[config.mk]
export PLATFORM = ihp-sg13g2
export DESIGN_NAME = branch_resolve_unit
export DESIGN_NICKNAME = d
export VERILOG_FILES = /design/src/rtl/branch_pkg.sv /design/src/rtl/branch_cmp.sv /design/src/rtl/branch_resolve_unit.sv
export SDC_FILE = /design/constraint.sdc
export NUM_CORES = 1
export LEC_CHECK = 0
export BUFFER_PORTS_ARGS = -buffer_cell sg13g2_buf_4
export CAP_MARGIN = 20
export CORE_MARGIN = 22
export CORE_UTILIZATION = 56
export DETAILED_ROUTE_END_ITERATION = 10
export PLACE_DENSITY = 0.79
export SLEW_MARGIN = 20
export SYNTH_ARGS = -nofsm -noshare
export SYNTH_HDL_FRONTEND = slang
export SYNTH_SLANG_ARGS = --single-unit
[constraint.sdc]
create_clock -name clk -period 3.3 [get_ports clk]
set_input_delay 0.33 -clock clk [delete_from_list [all_inputs] [get_ports clk]]
set_output_delay 0.33 -clock clk [all_outputs]
set_load 0.005 [all_outputs]
[src/rtl/branch_pkg.sv]
// Shared types and constants for the EX-stage branch resolution logic.
`ifndef DATA_WID
`define DATA_WID 32
`endif

package branch_pkg;

  typedef enum logic [2:0] {
    BEQ  = 3'b000,
    BNE  = 3'b001,
    BLT  = 3'b100,
    BGE  = 3'b101,
    BLTU = 3'b110,
    BGEU = 3'b111
  } funct3_e;

  typedef enum logic {
    RUN    = 1'b0,
    SQUASH = 1'b1
  } br_state_e;

  typedef struct packed {
    logic [`DATA_WID-1:0] pc;
    logic                 predict;
    logic                 actual;
    logic                 branch;
  } br_update_t;

  localparam int SQUASH_CNT_W = 3;

endpackage

[src/rtl/branch_cmp.sv]
// Combinational branch condition evaluator; funct3 codes 010/011 resolve as not taken.
`ifndef DATA_WID
`define DATA_WID 32
`endif

module branch_cmp
  import branch_pkg::*;
(
  input  logic [2:0]           funct3,
  input  logic [`DATA_WID-1:0] rs1,
  input  logic [`DATA_WID-1:0] rs2,
  output logic                 cmp
);

  logic signed [`DATA_WID-1:0] rs1_s;
  logic signed [`DATA_WID-1:0] rs2_s;

  assign rs1_s = rs1;
  assign rs2_s = rs2;

  always_comb begin
    cmp = 1'b0;
    case (funct3)
      BEQ:     cmp = (rs1 == rs2);
      BNE:     cmp = (rs1 != rs2);
      BLT:     cmp = (rs1_s <  rs2_s);
      BGE:     cmp = (rs1_s >= rs2_s);
      BLTU:    cmp = (rs1 <  rs2);
      BGEU:    cmp = (rs1 >= rs2);
      default: cmp = 1'b0;
    endcase
  end

endmodule

[src/rtl/branch_resolve_unit.sv]
// EX-stage branch resolution: predictor feedback, redirect and wrong-path squash.
// Optional statistics counters are built only when BRANCH_STAT_EN is defined.
`ifndef DATA_WID
`define DATA_WID 32
`endif

module branch_resolve_unit
  import branch_pkg::*;
#(
  parameter int                   SQUASH_CYCLES = 2,
  parameter logic [`DATA_WID-1:0] PC_ALIGN_MASK = 32'hFFFF_FFFE
) (
  input  logic                 clk,
  input  logic                 rst,
  input  logic                 ex_valid,
  input  logic                 stall,
  input  logic                 branch,
  input  logic                 ujtype,
  input  logic                 jalr,
  input  logic [2:0]           funct3,
  input  logic [`DATA_WID-1:0] rs1_data,
  input  logic [`DATA_WID-1:0] rs2_data,
  input  logic [`DATA_WID-1:0] pc,
  input  logic [`DATA_WID-1:0] imm,
  input  logic                 predict,
  output logic [`DATA_WID-1:0] old_pc,
  output logic                 old_predict,
  output logic                 old_actual,
  output logic                 old_branch,
  output logic                 redirect_valid,
  output logic [`DATA_WID-1:0] redirect_pc,
  output logic [31:0]          branch_cnt,
  output logic [31:0]          mispredict_cnt
);

  br_state_e                state;
  br_state_e                state_nxt;
  logic [SQUASH_CNT_W-1:0]  cnt;
  logic [SQUASH_CNT_W-1:0]  cnt_nxt;

  logic                     cmp;
  logic                     accept;
  logic                     rec;
  logic                     is_jalr;
  logic                     actual;
  logic                     jalr_miss;
  logic                     mispredict;
  logic [`DATA_WID-1:0]     seq_tgt;
  logic [`DATA_WID-1:0]     jalr_tgt;
  logic [`DATA_WID-1:0]     taken_tgt;
  logic [`DATA_WID-1:0]     fall_tgt;
  br_update_t               upd_p0;

  br_update_t               upd_p1;
  logic                     redirect_valid_p1;
  logic [`DATA_WID-1:0]     redirect_pc_p1;

  branch_cmp u_cmp (
    .funct3 (funct3),
    .rs1    (rs1_data),
    .rs2    (rs2_data),
    .cmp    (cmp)
  );

  // Stage 0: resolve outcome, targets and mispredict from live EX operands
  assign accept    = ex_valid && !stall && (state == RUN);
  assign rec       = accept && (branch || ujtype);
  assign is_jalr   = ujtype && jalr;
  assign actual    = branch ? cmp : ujtype;
  assign seq_tgt   = pc + imm;
  assign jalr_tgt  = (rs1_data + imm) & PC_ALIGN_MASK;
  assign taken_tgt = is_jalr ? jalr_tgt : seq_tgt;
  assign fall_tgt  = pc + `DATA_WID'(4);
  // A predicted-taken jalr whose BTB target (pc+imm) is wrong must still flush the predictor.
  assign jalr_miss  = is_jalr && predict && (seq_tgt != jalr_tgt);
  assign mispredict = branch ? (predict != actual) : (!predict || jalr_miss);

  always_comb begin
    upd_p0         = '0;
    upd_p0.pc      = pc;
    upd_p0.predict = jalr_miss ? 1'b0 : predict;
    upd_p0.actual  = jalr_miss ? 1'b1 : actual;
    upd_p0.branch  = branch;
  end

  always_comb begin
    state_nxt = state;
    cnt_nxt   = cnt;
    case (state)
      RUN: begin
        if (rec && mispredict) begin
          state_nxt = SQUASH;
          cnt_nxt   = SQUASH_CNT_W'(SQUASH_CYCLES - 1);
        end
      end
      SQUASH: begin
        if (!stall) begin
          if (cnt == '0) state_nxt = RUN;
          else           cnt_nxt   = cnt - SQUASH_CNT_W'(1);
        end
      end
      default: state_nxt = RUN;
    endcase
  end

  // Stage 1: registered predictor feedback and redirect
  always_ff @(posedge clk) begin
    if (!rst) begin
      state             <= RUN;
      cnt               <= '0;
      upd_p1            <= '0;
      redirect_valid_p1 <= 1'b0;
      redirect_pc_p1    <= '0;
    end else begin
      state <= state_nxt;
      cnt   <= cnt_nxt;
      if (rec) begin
        upd_p1            <= upd_p0;
        redirect_valid_p1 <= mispredict;
        redirect_pc_p1    <= actual ? taken_tgt : fall_tgt;
      end else begin
        upd_p1.predict    <= 1'b0;
        upd_p1.actual     <= 1'b0;
        upd_p1.branch     <= 1'b0;
        redirect_valid_p1 <= 1'b0;
      end
    end
  end

  assign old_pc         = upd_p1.pc;
  assign old_predict    = upd_p1.predict;
  assign old_actual     = upd_p1.actual;
  assign old_branch     = upd_p1.branch;
  assign redirect_valid = redirect_valid_p1;
  assign redirect_pc    = redirect_pc_p1;

`ifdef BRANCH_STAT_EN
  logic [31:0] branch_cnt_p1;
  logic [31:0] mispredict_cnt_p1;

  always_ff @(posedge clk) begin
    if (!rst) begin
      branch_cnt_p1     <= '0;
      mispredict_cnt_p1 <= '0;
    end else begin
      if (rec)               branch_cnt_p1     <= branch_cnt_p1 + 32'd1;
      if (rec && mispredict) mispredict_cnt_p1 <= mispredict_cnt_p1 + 32'd1;
    end
  end

  assign branch_cnt     = branch_cnt_p1;
  assign mispredict_cnt = mispredict_cnt_p1;
`else
  assign branch_cnt     = '0;
  assign mispredict_cnt = '0;
`endif

endmodule
[ihp-sg13g2_excerpts/config.mk]
# Excerpt of ihp-sg13g2/config.mk
# The design's config.mk overrides what is set with ?=.
export DONT_USE_CELLS += \
sg13g2_lgcp_1 \
sg13g2_sighold \
sg13g2_slgcp_1 \
sg13g2_dfrbp_2
export CORE_MARGIN ?= 17.5
export PLACE_DENSITY ?= 0.65
export MIN_ROUTING_LAYER    ?= Metal2
export MAX_ROUTING_LAYER    ?= Metal5
[ihp-sg13g2_excerpts/tech.lef]
# Excerpt of ihp-sg13g2/lef/sg13g2_tech.lef
LAYER Metal1
  TYPE ROUTING ;
  DIRECTION HORIZONTAL ;
  PITCH 0.42 ;
  WIDTH 0.16 ;
END Metal1
LAYER Metal2
  TYPE ROUTING ;
  DIRECTION VERTICAL ;
  PITCH 0.48 ;
  WIDTH 0.20 ;
END Metal2
LAYER Metal3
  TYPE ROUTING ;
  DIRECTION HORIZONTAL ;
  PITCH 0.42 ;
  WIDTH 0.20 ;
END Metal3
LAYER Metal4
  TYPE ROUTING ;
  DIRECTION VERTICAL ;
  PITCH 0.48 ;
  WIDTH 0.20 ;
END Metal4
LAYER Metal5
  TYPE ROUTING ;
  DIRECTION HORIZONTAL ;
  PITCH 0.42 ;
  WIDTH 0.20 ;
END Metal5
# Excerpt of ihp-sg13g2/lef/sg13g2_stdcell.lef
SITE CoreSite
  CLASS CORE ;
  SIZE 0.48 BY 3.78 ;
END CoreSite
[ihp-sg13g2_excerpts/setRC.tcl]
# Excerpt of ihp-sg13g2/setRC.tcl
# kohm/um and pF/um, for estimates until the routed wires are extracted.
set_layer_rc -layer Metal2 -resistance 2.53519E-03 -capacitance 1.69121E-04
set_layer_rc -layer Metal3 -resistance 1.54329E-03 -capacitance 1.82832E-04
set_layer_rc -layer Metal4 -resistance 6.31424E-04 -capacitance 1.66454E-04
set_layer_rc -layer Metal5 -resistance 6.84051E-04 -capacitance 8.57431E-05
set_wire_rc -signal -resistance 2.07259E-03 -capacitance 1.73072E-04
set_wire_rc -clock -resistance 2.48603E-03 -capacitance 1.44812E-04
[ihp-sg13g2_excerpts/cells.lib]
/* Parts of the Liberty data used for synthesis and timing (excerpt, values as in the source). It
   holds, for a selection of cell families, the type with the most instances after synthesis of run
   1. Some cells of the worst setup path after layout of run 1 are included. Some of that path's
   arcs have their delay table, with only the index points near the path's slews and loads. Where
   several tables fit an arc's edges, the slowest sets its delay; tables that set no delay on this
   path are left out. Everything else is left out. */
/* ihp-sg13g2/lib/sg13g2_stdcell_typ_1p20V_25C.lib */
library (sg13g2_stdcell_typ_1p20V_25C) {
  delay_model : table_lookup;
  capacitive_load_unit (1,pf);
  leakage_power_unit : "1pW";
  time_unit : "1ns";
  voltage_unit : "1V";
  nom_temperature : 25;
  nom_voltage : 1.2;
  operating_conditions (sg13g2_stdcell_typ_1p20V_25C) {
    process : 1;
    temperature : 25;
    voltage : 1.2;
  }
  lu_table_template (TIMING_DELAY_7x7ds1) {
    variable_1 : input_net_transition;
    variable_2 : total_output_net_capacitance;
  }
  cell (sg13g2_a221oi_1) {
    area : 14.5152;
    pin (Y) {
      direction : "output";
      function : "!((A1*A2)+(B1*B2)+C1)";
      timing () {
        related_pin : "B2";
        timing_sense : negative_unate;
        timing_type : combinational;
        when : "(A1 * !A2 * B1 * !C1)";
        cell_rise (TIMING_DELAY_7x7ds1) {
          index_1 ("0.0186, 0.0966, 0.174");
          index_2 ("0.0234, 0.039");
          values ( \
            "0.3069, 0.444153", \
            "0.33759, 0.475176", \
            "0.364341, 0.502094" \
          );
        }
      }
    }
    pin (A1) {
      direction : "input";
      capacitance : 0.00296655;
    }
    pin (A2) {
      direction : "input";
      capacitance : 0.00300247;
    }
    pin (B1) {
      direction : "input";
      capacitance : 0.00292453;
    }
    pin (B2) {
      direction : "input";
      capacitance : 0.00302059;
    }
    pin (C1) {
      direction : "input";
      capacitance : 0.0028559;
    }
  }
  cell (sg13g2_buf_1) {
    area : 7.2576;
    cell_leakage_power : 110.317;
    pin (X) {
      direction : "output";
      function : "A";
    }
    pin (A) {
      direction : "input";
      capacitance : 0.00226339;
    }
  }
  cell (sg13g2_buf_4) {
    area : 14.5152;
    pin (X) {
      direction : "output";
      function : "A";
      timing () {
        related_pin : "A";
        timing_sense : positive_unate;
        timing_type : combinational;
        cell_fall (TIMING_DELAY_7x7ds1) {
          index_1 ("0.0186, 0.0966");
          index_2 ("0.001, 0.0936");
          values ( \
            "0.0624446, 0.126646", \
            "0.0998451, 0.165055" \
          );
        }
      }
    }
    pin (A) {
      direction : "input";
      capacitance : 0.00370215;
    }
  }
  cell (sg13g2_nand2_1) {
    area : 7.2576;
    cell_leakage_power : 81.2456;
    pin (Y) {
      direction : "output";
      function : "!(A*B)";
    }
    pin (A) {
      direction : "input";
      capacitance : 0.00288593;
    }
    pin (B) {
      direction : "input";
      capacitance : 0.00297812;
    }
  }
  cell (sg13g2_nand2_2) {
    area : 10.8864;
    pin (Y) {
      direction : "output";
      function : "!(A*B)";
      timing () {
        related_pin : "B";
        timing_sense : negative_unate;
        timing_type : combinational;
        cell_fall (TIMING_DELAY_7x7ds1) {
          index_1 ("0.0186, 0.0966");
          index_2 ("0.001, 0.0468");
          values ( \
            "0.0335398, 0.133185", \
            "0.0573555, 0.170153" \
          );
        }
      }
    }
    pin (A) {
      direction : "input";
      capacitance : 0.00559162;
    }
    pin (B) {
      direction : "input";
      capacitance : 0.00571313;
    }
  }
  cell (sg13g2_nor3_1) {
    area : 9.072;
    pin (Y) {
      direction : "output";
      function : "!(A+B+C)";
      timing () {
        related_pin : "A";
        timing_sense : negative_unate;
        timing_type : combinational;
        cell_rise (TIMING_DELAY_7x7ds1) {
          index_1 ("0.0186, 0.0966");
          index_2 ("0.001, 0.0234");
          values ( \
            "0.0767666, 0.275602", \
            "0.10234, 0.302984" \
          );
        }
      }
    }
    pin (A) {
      direction : "input";
      capacitance : 0.00301098;
    }
    pin (B) {
      direction : "input";
      capacitance : 0.00302226;
    }
    pin (C) {
      direction : "input";
      capacitance : 0.00289876;
    }
  }
  cell (sg13g2_o21ai_1) {
    area : 9.072;
    pin (Y) {
      direction : "output";
      function : "!((A1+A2)*B1)";
      timing () {
        related_pin : "A1";
        timing_sense : negative_unate;
        timing_type : combinational;
        cell_fall (TIMING_DELAY_7x7ds1) {
          index_1 ("0.3294, 0.6408");
          index_2 ("0.001, 0.0234, 0.039, 0.0648");
          values ( \
            "0.11147, 0.254549, 0.329951, 0.444608", \
            "0.137592, 0.328458, 0.419869, 0.550991" \
          );
        }
      }
    }
    pin (A1) {
      direction : "input";
      capacitance : 0.00337155;
    }
    pin (A2) {
      direction : "input";
      capacitance : 0.0033406;
    }
    pin (B1) {
      direction : "input";
      capacitance : 0.00320963;
    }
  }
  cell (sg13g2_or3_2) {
    area : 14.5152;
    pin (X) {
      direction : "output";
      function : "(A+B+C)";
      timing () {
        related_pin : "B";
        timing_sense : positive_unate;
        timing_type : combinational;
        cell_rise (TIMING_DELAY_7x7ds1) {
          index_1 ("0.0966, 0.174");
          index_2 ("0.001, 0.0468");
          values ( \
            "0.114122, 0.187619", \
            "0.143737, 0.219537" \
          );
        }
      }
    }
    pin (A) {
      direction : "input";
      capacitance : 0.00258569;
    }
    pin (B) {
      direction : "input";
      capacitance : 0.00252154;
    }
    pin (C) {
      direction : "input";
      capacitance : 0.00239671;
    }
  }
  cell (sg13g2_xnor2_1) {
    area : 14.5152;
    cell_leakage_power : 194.767;
    pin (Y) {
      direction : "output";
      function : "!(A^B)";
      timing () {
        related_pin : "B";
        timing_sense : positive_unate;
        timing_type : combinational;
        when : "A";
        cell_fall (TIMING_DELAY_7x7ds1) {
          index_1 ("0.0186, 0.0966, 0.174");
          index_2 ("0.001, 0.0234");
          values ( \
            "0.0719399, 0.16319", \
            "0.103958, 0.197621", \
            "0.124748, 0.219568" \
          );
        }
      }
    }
    pin (A) {
      direction : "input";
      capacitance : 0.00562179;
    }
    pin (B) {
      direction : "input";
      capacitance : 0.00508831;
    }
  }
}
After elaboration in Yosys (flattened, before gate mapping) --
Cells that the tools add are included.
Storage, ports and cells: bits in latches 0, RAM bits 0, input bits 139, memories kept 0, register bits 72, output and inout bits 132, logic and storage cells 61, ROM bits 0
Operators by class: divide/modulo/power cells 0, mux-type cells 14, shifts and indexed selects 0, magnitude comparators 4, multiply operators 0, equality and inequality tests 12, reductions and logical operators 16, $add $sub $neg 4, bitwise operators 3
Operators with widths (number):
- $add A32 B32 Y32 | 2
- $ge A32 B32 Y1 | 2
- $lt A32 B32 Y1 | 2
- $mux W32 | 2
- $ne A32 B32 Y1 | 2
- $add A32 B3 Y32 const B | 1
- $eq A32 B32 Y1 | 1
- $eq A3 B3 Y1 const B | 4
- $mux W3 | 3
- $logic_and A1 B1 Y1 | 7
- $logic_not A3 Y1 | 2
- $mux W1 | 6
- $pmux W1 S6 | 1
- $pmux W3 S2 | 1
- $ne A2 B2 Y1 const B | 2
- $eq A3 B1 Y1 const B | 1
- $not A1 Y1 | 3
- $reduce_and A3 Y1 | 1
- $reduce_or A3 Y1 | 1
- $sub A3 B1 Y3 const B | 1
- $logic_not A1 Y1 | 2
- $logic_or A1 B1 Y1 | 2
- $ne A2 B1 Y1 const B | 1
- $pmux W1 S2 | 1
- other kinds (2) | 2

Longest topological paths before layout --
Gate-level depths: netlist of run 1.
word-level depth 8, mapped depth 20, gate-level depth less buffers 15

Cells and area by module --
A second synthesis of run 1 with hierarchy kept.
Second synthesis, totals: cells, all modules 1537, area total of the unflattened synthesis 17781.3 µm²
By module, submodules not included:
- branch_resolve_unit | times used 1, area each 15762.0 µm², sequential area each 3527.2 µm², cells each 1329
- branch_cmp | times used 1, area each 2019.3 µm², sequential area each 0.0 µm², cells each 208

Worst setup path before layout of run 1 --
No wires, ideal clock.
path kind input -> register, start input pc[17], end register state, setup slack 575 ps, required time 3174 ps, cell stages on the path 20, setup time 126 ps, arrival 2599 ps, cell sequence buf_1 > xnor2_1 > nor3_1 > nand4_1 > nor2_1 > a221oi_1 > buf_4 > o21ai_1 > buf_4 > mux2_2 > or3_2 > buf_1 > a21o_1 > a221oi_1 > o21ai_1 > nor4_2 > and4_1 > buf_8 > or3_2 > a21oi_2
Between the ends: cells in the longest elaborated chain, start to end 8
Ends and longest elaborated chain:
- start, declared | line branch_resolve_unit.sv:23 | input logic [`DATA_WID-1:0] pc,
- $add A32 B32 Y32 | line branch_resolve_unit.sv:70 | assign seq_tgt = pc + imm;
- $ne A32 B32 Y1 | line branch_resolve_unit.sv:75 | assign jalr_miss = is_jalr && predict && (seq_tgt != jalr_tgt);
- $logic_and A1 B1 Y1 | line branch_resolve_unit.sv:75
- $logic_or A1 B1 Y1 | line branch_resolve_unit.sv:76 | assign mispredict = branch ? (predict != actual) : (!predict || jalr_miss);
- $mux W1 | line branch_resolve_unit.sv:76
- $logic_and A1 B1 Y1 | line branch_resolve_unit.sv:91 | if (rec && mispredict) begin
- $mux W1 | line branch_resolve_unit.sv:91
- $pmux W1 S2 | line branch_resolve_unit.sv:89 | case (state)
- end signal, assigned | line branch_resolve_unit.sv:115 | state <= state_nxt;
- end, declared | line branch_resolve_unit.sv:36 | br_state_e state;
Every way passes these cells. A chain may end at the register's enable or synchronous reset.

Worst setup path in the final report of run 1 --
start input pc[1], end register state
The elaborated chain is that of the path after synthesis.

Use of the excerpt's cells after synthesis of run 1 --
Instances and area:
- nand2_1 | number 215, total area 1560.4 µm²
- buf_1 | number 137, total area 994.3 µm²
- xnor2_1 | number 130, total area 1887.0 µm²
- o21ai_1 | number 117, total area 1061.4 µm²
- nor3_1 | number 49, total area 444.5 µm²
- a221oi_1 | number 40, total area 580.6 µm²
- buf_4 | number 18, total area 261.3 µm²
- or3_2 | number 2, total area 29.0 µm²
- nand2_2 | number 2, total area 21.8 µm²
- other types (30) | number 817, total area 11183.4 µm²
- total | number 1527, total area 18023.7 µm²

Cell delays on the worst setup path of the routed design of run 1 --
With extracted wires. A load is pins plus wire; the timer also models wire resistance, so a delay can differ from the table's value at that load.
Start of the path: path kind input -> register, input arrival 0.3300 ns
Arc by arc:
- buf_4 | timing arc A->X, edge in and out fall->fall, wire delay to the input 0.0001 ns, slew at the input 0.0002 ns, fanout 6, load capacitance 0.0432 pF, arc delay 0.0821 ns, arrival at the output 0.4122 ns
- a22oi_1 | timing arc A1->Y, edge in and out fall->rise, wire delay to the input 0.0014 ns, slew at the input 0.0460 ns, fanout 3, load capacitance 0.0128 pF, arc delay 0.1338 ns, arrival at the output 0.5474 ns
- o21ai_1 | timing arc A2->Y, edge in and out rise->fall, wire delay to the input 0.0001 ns, slew at the input 0.1410 ns, fanout 5, load capacitance 0.0234 pF, arc delay 0.1850 ns, arrival at the output 0.7325 ns
- nand3_1 | timing arc C->Y, edge in and out fall->rise, wire delay to the input 0.0002 ns, slew at the input 0.1538 ns, fanout 2, load capacitance 0.0103 pF, arc delay 0.1126 ns, arrival at the output 0.8453 ns
- nand2_2 | timing arc B->Y, edge in and out rise->fall, wire delay to the input 0.0000 ns, slew at the input 0.0824 ns, fanout 4, load capacitance 0.0249 pF, arc delay 0.1104 ns, arrival at the output 0.9557 ns
- a221oi_1 | timing arc B2->Y, edge in and out fall->rise, wire delay to the input 0.0003 ns, slew at the input 0.1044 ns, fanout 5, load capacitance 0.0315 pF, arc delay 0.4116 ns, arrival at the output 1.3676 ns
- o21ai_1 | timing arc A1->Y, edge in and out rise->fall, wire delay to the input 0.0011 ns, slew at the input 0.4438 ns, fanout 6, load capacitance 0.0271 pF, arc delay 0.3009 ns, arrival at the output 1.6696 ns
- nor4_2 | timing arc B->Y, edge in and out fall->rise, wire delay to the input 0.0003 ns, slew at the input 0.2210 ns, fanout 3, load capacitance 0.0186 pF, arc delay 0.2649 ns, arrival at the output 1.9348 ns
- nor2_1 | timing arc B->Y, edge in and out rise->fall, wire delay to the input 0.0004 ns, slew at the input 0.2202 ns, fanout 2, load capacitance 0.0105 pF, arc delay 0.1056 ns, arrival at the output 2.0408 ns
- xnor2_1 | timing arc B->Y, edge in and out fall->fall, wire delay to the input 0.0001 ns, slew at the input 0.0756 ns, fanout 2, load capacitance 0.0142 pF, arc delay 0.1500 ns, arrival at the output 2.1909 ns
- xnor2_1 | timing arc B->Y, edge in and out fall->fall, wire delay to the input 0.0002 ns, slew at the input 0.0999 ns, fanout 1, load capacitance 0.0060 pF, arc delay 0.1258 ns, arrival at the output 2.3169 ns
- xnor2_1 | timing arc B->Y, edge in and out fall->fall, wire delay to the input 0.0000 ns, slew at the input 0.0584 ns, fanout 1, load capacitance 0.0084 pF, arc delay 0.1189 ns, arrival at the output 2.4358 ns
- nor3_1 | timing arc A->Y, edge in and out fall->rise, wire delay to the input 0.0001 ns, slew at the input 0.0856 ns, fanout 2, load capacitance 0.0124 pF, arc delay 0.2003 ns, arrival at the output 2.6362 ns
- and4_1 | timing arc B->X, edge in and out rise->rise, wire delay to the input 0.0002 ns, slew at the input 0.1881 ns, fanout 4, load capacitance 0.0238 pF, arc delay 0.2700 ns, arrival at the output 2.9064 ns
- or3_2 | timing arc B->X, edge in and out rise->rise, wire delay to the input 0.0004 ns, slew at the input 0.1160 ns, fanout 2, load capacitance 0.0144 pF, arc delay 0.1431 ns, arrival at the output 3.0499 ns
- a21oi_2 | timing arc A1->Y, edge in and out rise->fall, wire delay to the input 0.0001 ns, slew at the input 0.0463 ns, fanout 1, load capacitance 0.0069 pF, arc delay 0.0592 ns, arrival at the output 3.1092 ns
At the end point: arrival 3.1092 ns, required time 3.4635 ns, setup slack 0.3543 ns

==> results.md, run 1 <==
- RSZ-0062 raised after global routing: no
- Max-fanout violation count: 1
- GP Congestion: around 0.6
- Fmax: roughly 0.34 GHz
- Final Hold Viols: 0
- Die Wd: 223 µm
- #FFs+latches synth: 72
- Largest net degree at the start of global routing: 17
- Outcome: finished with violations
- Drt via density: between 5 and 6
- # H-tree levels: 4
- Antenna Cells: 0
- Clock skew: 0.00476 ns
- Rel. slew slack: approximately 82%
- Crit share post-route: roughly nine tenths
- Synth Instances: ~1500
- Remaining DRCs: 0
- CTS Hold Buffers Added: 0
- Clock Path Buffers: 2
- Starting Density: between 50% and 60%
- Crit. End Element: flop
- Grt ovf: 0
- CP required: 3.46 ns
- Worst slew pin tran: between 0.4 and 0.5 ns
- Wl on Metal2: around 21 mm
- Cts repair resizes: 0
- Clock Latency Late Sink: roughly 0.29 ns
- Post-detail-place hpwl: 39.6 mm
- CORE AREA: ~32000 µm²
- Hold Slack: roughly 0.24 ns
- Post-CTS Setup Repair Bufs: 0
- Worst Path Max Fanout: 6
- Startpoint type of the worst setup path: input pin
- Initial drt markers: approximately 510
- CTS root buf: buf_8
- Syn avg cell area: ~12 µm²
- # IOs: approximately 270
- Routed WL: about 46 mm
- P&R area growth vs syn: 19.0%
- Failing checks: fanout limit
- Vias in the first global route: 10600
- Reg clk slew, reported paths: 0.03 ns
- Min cycle time layout: between 2 and 3 ns
- Crit path DAT: slightly above 3 ns
- # Taps: 0
- Row count: 47
- CTS Buf Count: 17
- P_leak: ~770 nW
- Slew Limit Fails: 0
- Die height: 223 µm
- Via count: roughly 10000
- Routed wl Metal4: 1.67 mm
- Setup violations, final: 0
- CTS tree: done
- Netlist cell types: 39
- Synth Warn #: 1
- Initial antenna violation count: 0
- Routed WL per cell: between 20 and 30 µm
- Synthesized cell area: about 18000 µm²
- # clock sinks: between 70 and 80
- Sequential element share of the synthesized area: approximately a fifth
- PwrDens: 155 nW/µm²
- Kind of critical path: in -> reg
- Total GRT Usage: 12.0%
- Max cap viols: 0
- DRT antenna net count: 0
- Metal3 WL: around 23 mm
- Setup tns final: 0 ns
- Port Buf Inserts: between 200 and 250
- Final #Nets: 1904
- Pre-Repair DR Iteration Count: 5
- Hold crit path type: in -> reg
- Die area: between 40000 and 50000 µm²
- Share of post-route cells with drive strength above 1: a little over an eighth
- Global-route wire length before repair: about 70 mm
- Worst vdd ir: between 3000 and 4000 µV
[power by group]
part | switching (mW) | internal, mW
registers | 0.0163 | 1.24
logic | 0.575 | 0.481
clock network | 0.295 | 0.731
total | 0.886 | 2.45
[final timing paths]
check | depth (start not counted) | slack, ns | endpoint | start
setup / recovery | 16 | 0.35 | state | pc[1]
hold / removal | 3 | 0.24 | old_pc[28] | pc[28]
setup reg to reg | 7 | 1.67 | old_pc[4] | state
hold reg to reg | 2 | 0.30 | old_pc[11] | old_pc[11]
[kinds of logic (layout without fill, tap and decap cells)]
group / Yosys count / after routing / share of synthesized area [%]
flops: 72 / 72 / 19.6
compound gates: 315 / 315 / 17.7
xor+xnor: 188 / 188 / 15.1
buf+inv: 268 / 378 / 12.7
simple gates: 638 / 638 / 30.4
mux: 44 / 44 / 4.44
other cells: 2 / 136 / 0.0805
[synthesized netlist by cell type]
cell type | instances | area, µm²
nand2_1 | 215 | 1560
buf_1 | 137 | 994
xnor2_1 | 130 | 1890
a21oi_1 | 121 | 1100
o21ai_1 | 117 | 1060
nor2_1 | 116 | 842
dfrbpq_1 | 72 | 3530
inv_1 | 64 | 348
xor2_1 | 58 | 842
and2_1 | 51 | 463
nor3_1 | 49 | 445
nand2b_1 | 47 | 426
mux2_1 | 43 | 780
a221oi_1 | 40 | 581
buf_2 | 36 | 327
nand3_1 | 29 | 263
nor2b_1 | 26 | 236
or2_1 | 24 | 218
nand4_1 | 22 | 240
a21o_1 | 19 | 241
buf_4 | 18 | 261
a22oi_1 | 15 | 163
and4_1 | 14 | 203
nor4_1 | 14 | 152
buf_8 | 11 | 259
and3_1 | 10 | 127
nand3b_1 | 7 | 88.9
a21oi_2 | 3 | 43.5
nor4_2 | 3 | 65.3
or4_1 | 3 | 43.5
buf_16 | 2 | 90.7
nand2_2 | 2 | 21.8
nor3_2 | 2 | 32.7
or3_2 | 2 | 29.0
and4_2 | 1 | 16.3
mux2_2 | 1 | 20.0
or3_1 | 1 | 12.7
tiehi | 1 | 7.26
tielo | 1 | 7.26
[routing by layer]
| metal | share of wire [%] | GRT usage, % | vias to the layer above |
|---|---|---|---|
| Metal1 | - | - | 5433 |
| Metal2 | 46 | 26.8 | 4752 |
| Metal3 | 50 | 21.4 | 285 |
| Metal4 | 3.6 | 0.122 | 12 |
| Metal5 | 0.17 | 0.0687 | - |
[layout make-up]
class	count	area [µm²]
Clock buffer	17	749
Fill cell	1688	10400
Clock inverter	8	43.5
Tie cell	136	987
Multi-Input combinational cell	1185	12200
Inverter	64	348
Timing Repair Buffer	289	3600
Sequential cell	72	3530
[registers in the layout, summed over array words and instances, names as in the netlist]
register,count
old_pc,32
old_actual,1
redirect_valid,1
state,1
redirect_pc,32
cnt,3
old_branch,1
old_predict,1
[per-stage QoR]
step                worst slack (ns)  instances  cell area [µm²]  power, mW  util [%]
detailed placement             0.106       1746            20700       2.30      65.0
finish                         0.354       1771            21500       3.34      67.5
global placement               0.160       1746            20700       2.28      65.0
global route                   0.124       1771            21500       3.49      67.5
floorplan                      0.575       1661            19000       2.02         -
CTS                            0.396       1771            21500       3.33      67.5
[cell usage in the layout, fill, tap and decap left out, types with 43 or more instances in the layout]
master	n
dfrbpq_1	72
o21ai_1	117
and2_1	51
nor3_1	49
a21oi_1	121
xnor2_1	130
nor2_1	116
mux2_1	43
tielo	64
buf_1	79
nand2_1	215
inv_1	72
nand2b_1	47
buf_4	206
tiehi	72
xor2_1	58
[critical path: stages]
cell and delay [ns]:
buf_4 0.08, a22oi_1 0.13, o21ai_1 0.18, nand3_1 0.11
nand2_2 0.11, a221oi_1 0.41, o21ai_1 0.30, nor4_2 0.26
nor2_1 0.11, xnor2_1 0.15, xnor2_1 0.13, xnor2_1 0.12
nor3_1 0.20, and4_1 0.27, or3_2 0.14, a21oi_2 0.06
Power figures use the tool's default switching activity.
==> run 2, diff against run 1 <==
- PLACE_DENSITY: 0.79 -> 0.82
==> run 2 against run 1 <==
Compared with the run above:
- the flow still finishes with violations (fanout limit)
- critical path type unchanged
- register-to-register slack about the same
- utilization about the same
- maximum frequency increased by 0.79%
- total power about the same
- non-clock buffer count increased by 2
- count of clock-buffer cells in the layout unchanged
- final area about the same
- wire length decreased by 0.76%
==> results.md, run 2 (same netlist as run 1, synthesis figures left out) <==
- CTS root buf: buf_8
- Final #Nets: 1906 (+0.11%)
- Post-Place Worst Slack: 0.140 ns (+0.0348 ns)
- Post-CTS Setup Repair Bufs: 0 (unchanged)
- Global-route wire length before repair: 70.1 mm (-0.75%)
- CTS Buf Count: 17 (unchanged)
- Crit-path leading delay family: simple AND/OR/NAND/NOR gates
- Initial antenna violation count: 0 (unchanged)
- Crit-path max cell delay: 0.46 ns (+0.05 ns)
- Clock Latency Late Sink: 0.30 ns (about the same)
- # IOs: 271 (unchanged)
- Die area: 49900 µm² (unchanged)
- Worst Path Max Fanout: 6 (unchanged)
- Routed wl Metal4: 1.60 mm (-3.8%)
- Setup tns final: 0 ns (unchanged)
- Remaining DRCs: 0 (unchanged)
- Failing checks: fanout limit
- Metal3 WL: 22.6 mm (-2.4%)
- Max cap viols: 0 (unchanged)
- Rel. slew slack: 79.5% (-2.8 points)
- P_leak: 765 nW (-1.1%)
- Via count: 10500 (+0.35%)
- # Taps: 0 (unchanged)
- Post-route cell area: 21500 µm² (about the same)
- Port Buf Inserts: 206 (unchanged)
- Initial drt markers: 547 (+6.6%)
- Most common cell after layout, fill and taps aside: nand2_1
- Drt via density: 5.93 (+0.24%)
- Starting Density: 56.7% (unchanged)
- CORE AREA: 31800 µm² (unchanged)
- Cts repair resizes: 0 (unchanged)
- Area of placed instances: 20700 µm² (about the same)
- Fmax: 0.342 GHz (+0.79%)
- Die Wd: 223 µm (unchanged)
- Crit path buf inv count: 1 (unchanged)
- Setup violations, final: 0 (unchanged)
- Worst vdd ir: 2630 µV (-30%)
- Post-detail-place hpwl: 39.4 mm (-0.55%)
- GP Congestion: 0.604 (+1.2%)
- P&R area growth vs syn: 19.1% (about the same)
- CTS tree: done
- Routed WL per cell: 25.7 µm (-0.87%)
- CP required: 3.48 ns (+0.02 ns)
- Share of post-route cells with drive strength above 1: 13.6% (-0.015 points)
- Hold crit path type: in -> reg
- Kind of critical path: in -> reg
- DRT antenna net count: 0 (unchanged)
- Final Hold Viols: 0 (unchanged)
- Worst R2R Setup Slack: 1.66 ns (about the same)
- Antenna Cells: 0 (unchanged)
- Slowest-stage cell, CP: a221oi_1
- Clock Path Buffers: 2 (unchanged)
- Crit share post-route: 88.6% (-0.70 points)
- Outcome: finished with violations
- Commonest non-fill, non-tap cells in the layout: nand2_1 (215), buf_4 (206), xnor2_1 (130)
- Pre-Repair DR Iteration Count: 4 (-1)
- Total GRT Usage: 11.9% (-0.11 points)
- Die height: 223 µm (unchanged)
- Routed WL: 45.6 mm (-0.76%)
- PwrDens: 156 nW/µm² (about the same)
- Reg clk slew, reported paths: 0.03 ns (about the same)
- Final Util: 67.5% (about the same)
- Worst path cell trace: buf_4 > a22oi_1 > o21ai_1 > nand3_1 > nand2_2 > a221oi_1 > o21ai_1 > nor4_1 > nor3_1 > o21ai_1 > xnor2_1 > xor2_1 > nor3_1 > and4_1 > or3_2 > a21oi_2
- Grt ovf: 0 (unchanged)
- Startpoint type of the worst setup path: input pin
- Final WS setup: 0.377 ns (+0.0232 ns)
- Clock skew: 0.00855 ns (+0.00379 ns)
- Crit path DAT: 3.10 ns (about the same)
- # H-tree levels: 4 (unchanged)
- Worst slew pin tran: 0.514 ns (+0.0697 ns)
- CTS Hold Buffers Added: 0 (unchanged)
- Row count: 47 (unchanged)
- Min cycle time layout: 2.92 ns (-0.0232 ns)
- Vias in the first global route: 10600 (+0.12%)
- Crit. End Element: flop
- Wl on Metal2: 21.3 mm (+1.5%)
- Slew Limit Fails: 0 (unchanged)
- Max-fanout violation count: 1 (unchanged)
- Critical Path Most Common Cell: o21ai_1
- RSZ-0062 raised after global routing: no
- # clock sinks: 72 (unchanged)
- Largest net degree at the start of global routing: 17 (unchanged)
-- run 2: worst register-to-register path, stage by stage, from the launching register on --
cell	delay [ns]
dfrbpq_1	0.21
nor4_1	0.43
buf_1	0.26
buf_1	0.22
buf_1	0.20
nand2_1	0.10
a21oi_1	0.08
-- run 2: routing by layer --
metal | GRT usage, % | share of wire, % | up-vias
Metal4 | 0.227 | 3.5 | 2
Metal5 | 0.0275 | 0.059 | -
Metal3 | 20.8 | 50 | 305
Metal1 | - | - | 5441
Metal2 | 27.0 | 47 | 4771
-- run 2: path summary, 6_finish.rpt --
| check | depth (start not counted) | to | startpoint |
|---|---|---|---|
| min reg2reg | 2 | old_pc[1] | old_pc[1] |
| min | 3 | redirect_pc[18] | rst |
| max | 16 | cnt[0] | pc[1] |
| max reg2reg | 6 | old_pc[25] | state |
-- run 2: final cells by class --
cell class	instances	area, µm²
Clock buffer	17	749
Clock inverter	8	43.5
Fill cell	1728	10300
Inverter	64	348
Multi-Input combinational cell	1185	12200
Sequential cell	72	3530
Tie cell	136	987
Timing Repair Buffer	291	3610
-- run 2: stage by stage --
step,hold WS [ns],instances,power [mW]
after floorplan,0.280,1661,2.02
after global placement,0.290,1748,2.27
after detailed placement,0.293,1748,2.30
after CTS,0.214,1773,3.33
after global routing,0.206,1773,3.49
final,0.230,1773,3.34
-- run 2: power by group --
group,internal (mW),switching [mW]
clock,0.732,0.297
sequential,1.24,0.0165
combinational,0.481,0.575
==> run 3, diff against run 2 <==
- CTS_CLUSTER_DIAMETER: unset -> 50
- SYNTH_HIERARCHICAL: unset -> 1
==> run 3 against run 2 <==
Compared with the run above:
- the flow still finishes with violations (fanout limit)
- cell count grew 3.0%
- utilization grew 2.7 points
- critical path depth grew 2
- worst setup slack lost 0.053 ns
- sequential power is essentially flat
- non-clock buffer count grew 33
- clock power is essentially flat
- count of clock-buffer cells in the layout is the same
- die area shrank 1.1%
- critical endpoint is now cnt[2]
==> results.md, run 3 <==
- Outcome: finished with violations
- Failing checks: fanout limit
- Cts repair resizes: 0 (unchanged)
- Crit-path max cell delay: 0.25 ns (-0.21 ns)
- Total GRT Usage: 13.0% (+1.2 points)
- Hold crit path type: in -> reg
- Crit share post-route: 90.2% (+1.6 points)
- Kind of critical path: in -> reg
- PwrDens: 154 nW/µm² (-1.0%)
- Min cycle time layout: 2.98 ns (+0.0529 ns)
- Fmax: 0.336 GHz (-1.8%)
- CP required: 3.48 ns (about the same)
- Pre-Repair DR Iteration Count: 5 (+1)
- Hold Path End: old_predict
- Combinational family with the most area after synthesis: simple AND/OR/NAND/NOR gates
- Share of the synthesized area in the top cell type: 19.8% (+0.27 points)
- Row count: 46 (-2.1%)
- # fillers: 1629 (-5.7%)
- Grt ovf: 0 (unchanged)
- Vias in the first global route: 10900 (+2.9%)
- Global-route wire length before repair: 74.2 mm (+5.8%)
- Int Pwr: 2.42 mW (-1.3%)
- Sequential power share: 37.5% (about the same)
- Post-synthesis compound-gate area fraction: 22.4% (+4.7 points)
- Worst slew pin tran: 0.332 ns (-0.182 ns)
- Post-CTS Setup Repair Bufs: 0 (unchanged)
- # Taps: 0 (unchanged)
- Die height: 222 µm (-0.54%)
- Via count: 11200 (+6.8%)
- Post-synthesis simple-gate area fraction: 30.9% (+0.51 points)
- Final Hold Viols: 0 (unchanged)
- DRT antenna net count: 0 (unchanged)
- CTS Hold Buffers Added: 0 (unchanged)
- Die area: 49400 µm² (-1.1%)
- Setup violations, final: 0 (unchanged)
- Antenna Cells: 0 (unchanged)
- Crit path DAT: 3.15 ns (+0.05 ns)
- Starting Density: 57.4% (+0.76 points)
- Syn avg cell area: 11.6 µm² (-2.0%)
- Max-fanout violation count: 1 (unchanged)
- Area of the multi-input gates: 12200 µm² (-0.13%)
- # clock sinks: 72 (unchanged)
- Clock Latency Late Sink: 0.29 ns (about the same)
- Initial drt markers: 778 (+42%)
- # H-tree levels: 4 (unchanged)
- CTS tree: done
- Largest net degree at the start of global routing: 17 (unchanged)
- Clk pwr share: 30.7% (about the same)
- FF-to-FF End: old_pc[2]
- Share of post-route cells with drive strength above 1: 13.7% (+0.15 points)
- P_leak: 699 nW (-8.6%)
- Netlist cell types: 40 (+2.6%)
- #FFs+latches synth: 72 (unchanged)
- Final #Nets: 1960 (+2.8%)
- Logic pwr share: 31.8% (+0.2 points)
- Worst Path Max Fanout: 7 (+1)
- P_sw: 0.930 mW (+4.7%)
- Routed WL: 49.4 mm (+8.4%)
- # IOs: 271 (unchanged)
- Commonest cells post-synth: nand2_1 (154), a21oi_1 (150), buf_1 (145), nor2_1 (145), xnor2_1 (136)
- Crit. End Element: flop
- Sw Share: 27.8% (+1.2 points)
- Post-synthesis mux area share: 0.306% (-4.1 points)
- Commonest non-fill, non-tap cells in the layout: buf_4 (207), nand2_1 (154), a21oi_1 (150)
- P&R area growth vs syn: 22.3%
- Top post-synthesis cells by area: dfrbpq_1 (20%), xnor2_1 (11%), a21oi_1 (7.7%)
- RSZ-0062 raised after global routing: no
- Synth Warn #: 4 (+3)
- Port Buf Inserts: 206 (unchanged)
- Routed WL per cell: 27.0 µm (+5.2%)
- Clock Path Buffers: 2 (unchanged)
- Setup tns final: 0 ns (unchanged)
- Register area: 3530 µm² (unchanged)
- Slew Limit Fails: 0 (unchanged)
- Startpoint type of the worst setup path: input pin
- WHS Path Cells: 3 (unchanged)
- GP Congestion: 0.595 (-1.4%)
- Worst vdd ir: 2650 µV (+0.74%)
- Crit-path leading delay family: simple AND/OR/NAND/NOR gates
- CTS root buf: buf_8
- Synthesized cell area: 17800 µm² (-1.3%)
- CORE AREA: 31000 µm² (-2.7%)
- Post-detail-place hpwl: 42.6 mm (+8.1%)
- Most common cell after layout, fill and taps aside: buf_4
- Clock skew: 0.00305 ns (-0.00550 ns)
- Worst path cell trace: buf_4 > buf_1 > xor2_1 > nand4_1 > a221oi_1 > o21ai_1 > and3_1 > a21o_1 > o21ai_1 > xnor2_1 > xnor2_1 > nor4_1 > nand4_1 > nor4_1 > nand3_1 > a21oi_2 > or2_2 > and4_1
- Synth Instances: 1537 (+0.65%)
- Worst hold start: predict
- Reg clk slew, reported paths: 0.03 ns (about the same)
- Slowest-stage cell, CP: xor2_1
- Hold Slack: 0.214 ns (-0.0153 ns)
- Max cap viols: 0 (unchanged)
- R2r worst-path depth: 7 (+1)
- Area leader, netlist: dfrbpq_1
- Worst R2R Setup Slack: 1.67 ns (about the same)
- Xor/xnor cell area share of the yosys netlist: 14.9% (-0.28 points)
- Drt via density: 6.15 (+3.7%)
- Initial antenna violation count: 0 (unchanged)
- Crit path buf inv count: 2 (+1)
- Count leader, synth: nand2_1
- Sequential element share of the synthesized area: 19.8% (+0.27 points)
- Rel. slew slack: 86.8% (+7.3 points)
- Remaining DRCs: 0 (unchanged)
- Post-synth top flop: dfrbpq_1
- Die Wd: 222 µm (-0.54%)
- CTS Buf Count: 17 (unchanged)
- Worst reg2reg path startpoint: state
run 3: cell count changes after synthesis, moves of 12 or more:
cell	previous run	this run
xor2_1	58	46
and2_1	51	29
a21oi_1	121	150
a22oi_1	15	42
nor2_1	116	145
nand2_1	215	154
nand3_1	29	45
mux2_1	43	3
run 3: worst reg2reg max path, delay by kind of cell, from the launching register on:
| kind | cells | stage delay (ns) |
|---|---|---|
| flip-flops | 1 | 0.20 |
| AND/OR/NAND/NOR | 3 | 0.63 |
| buffers and inverters | 3 | 0.57 |
| AO/OA/AOI/OAI | 1 | 0.09 |
run 3: power groups by stage:
stage	Clock, mW	Sequential (mW)	Combinational [mW]
2_1_floorplan	0	1.26	0.703
3_3_place_gp	0	1.26	1.01
3_5_place_dp	0	1.27	1.03
4_1_cts	1.04	1.26	1.04
5_1_grt	1.08	1.26	1.16
6_report	1.03	1.26	1.06
run 3: cell families after synthesis:
family / Yosys count
muxes: 3
and+or+nand+nor: 624
AOI/OAI and AO/OA: 389
DFF: 72
buffers and inverters: 265
xor gates and xnor gates: 182
other: 2
run 3: worst max-delay path by stage:
stage	startpoint	endpoint	slack, ns	depth (start not counted)
after floorplan	pc[5]	redirect_pc[27]	0.57	21
final	imm[14]	cnt[2]	0.32	18
after detailed placement	imm[14]	cnt[2]	0.04	18
after global placement	imm[14]	cnt[2]	0.08	18
after CTS	imm[14]	cnt[2]	0.36	18
after global routing	imm[14]	cnt[2]	0.08	18
run 3: layer usage:
metal	share of wire [%]	wire length, µm	track usage, %
Metal3	49	24000	22.5
Metal5	0.12	59	0
Metal2	46	22800	30.5
Metal4	5.1	2530	0
run 3: final cells by class:
type | instances | share of cell area, %
tie cells | 136 | 4.54
clock inverters | 8 | 0.200
repair buffers | 324 | 17.8
clock buffers | 17 | 3.44
multi-input cells | 1198 | 56.0
inverters | 72 | 1.82
flip-flops and latches | 72 | 16.2
run 3: metrics by stage:
step	utilization [%]	total power, mW	cells	worst slack (ns)	cell area [µm²]
floorplan	-	1.96	1671	0.571	18800
global placement	67.7	2.27	1802	0.0759	21000
detailed placement	67.7	2.30	1802	0.0433	21000
CTS	70.3	3.33	1827	0.356	21800
global route	70.3	3.50	1827	0.0778	21800
finish	70.3	3.35	1827	0.325	21800
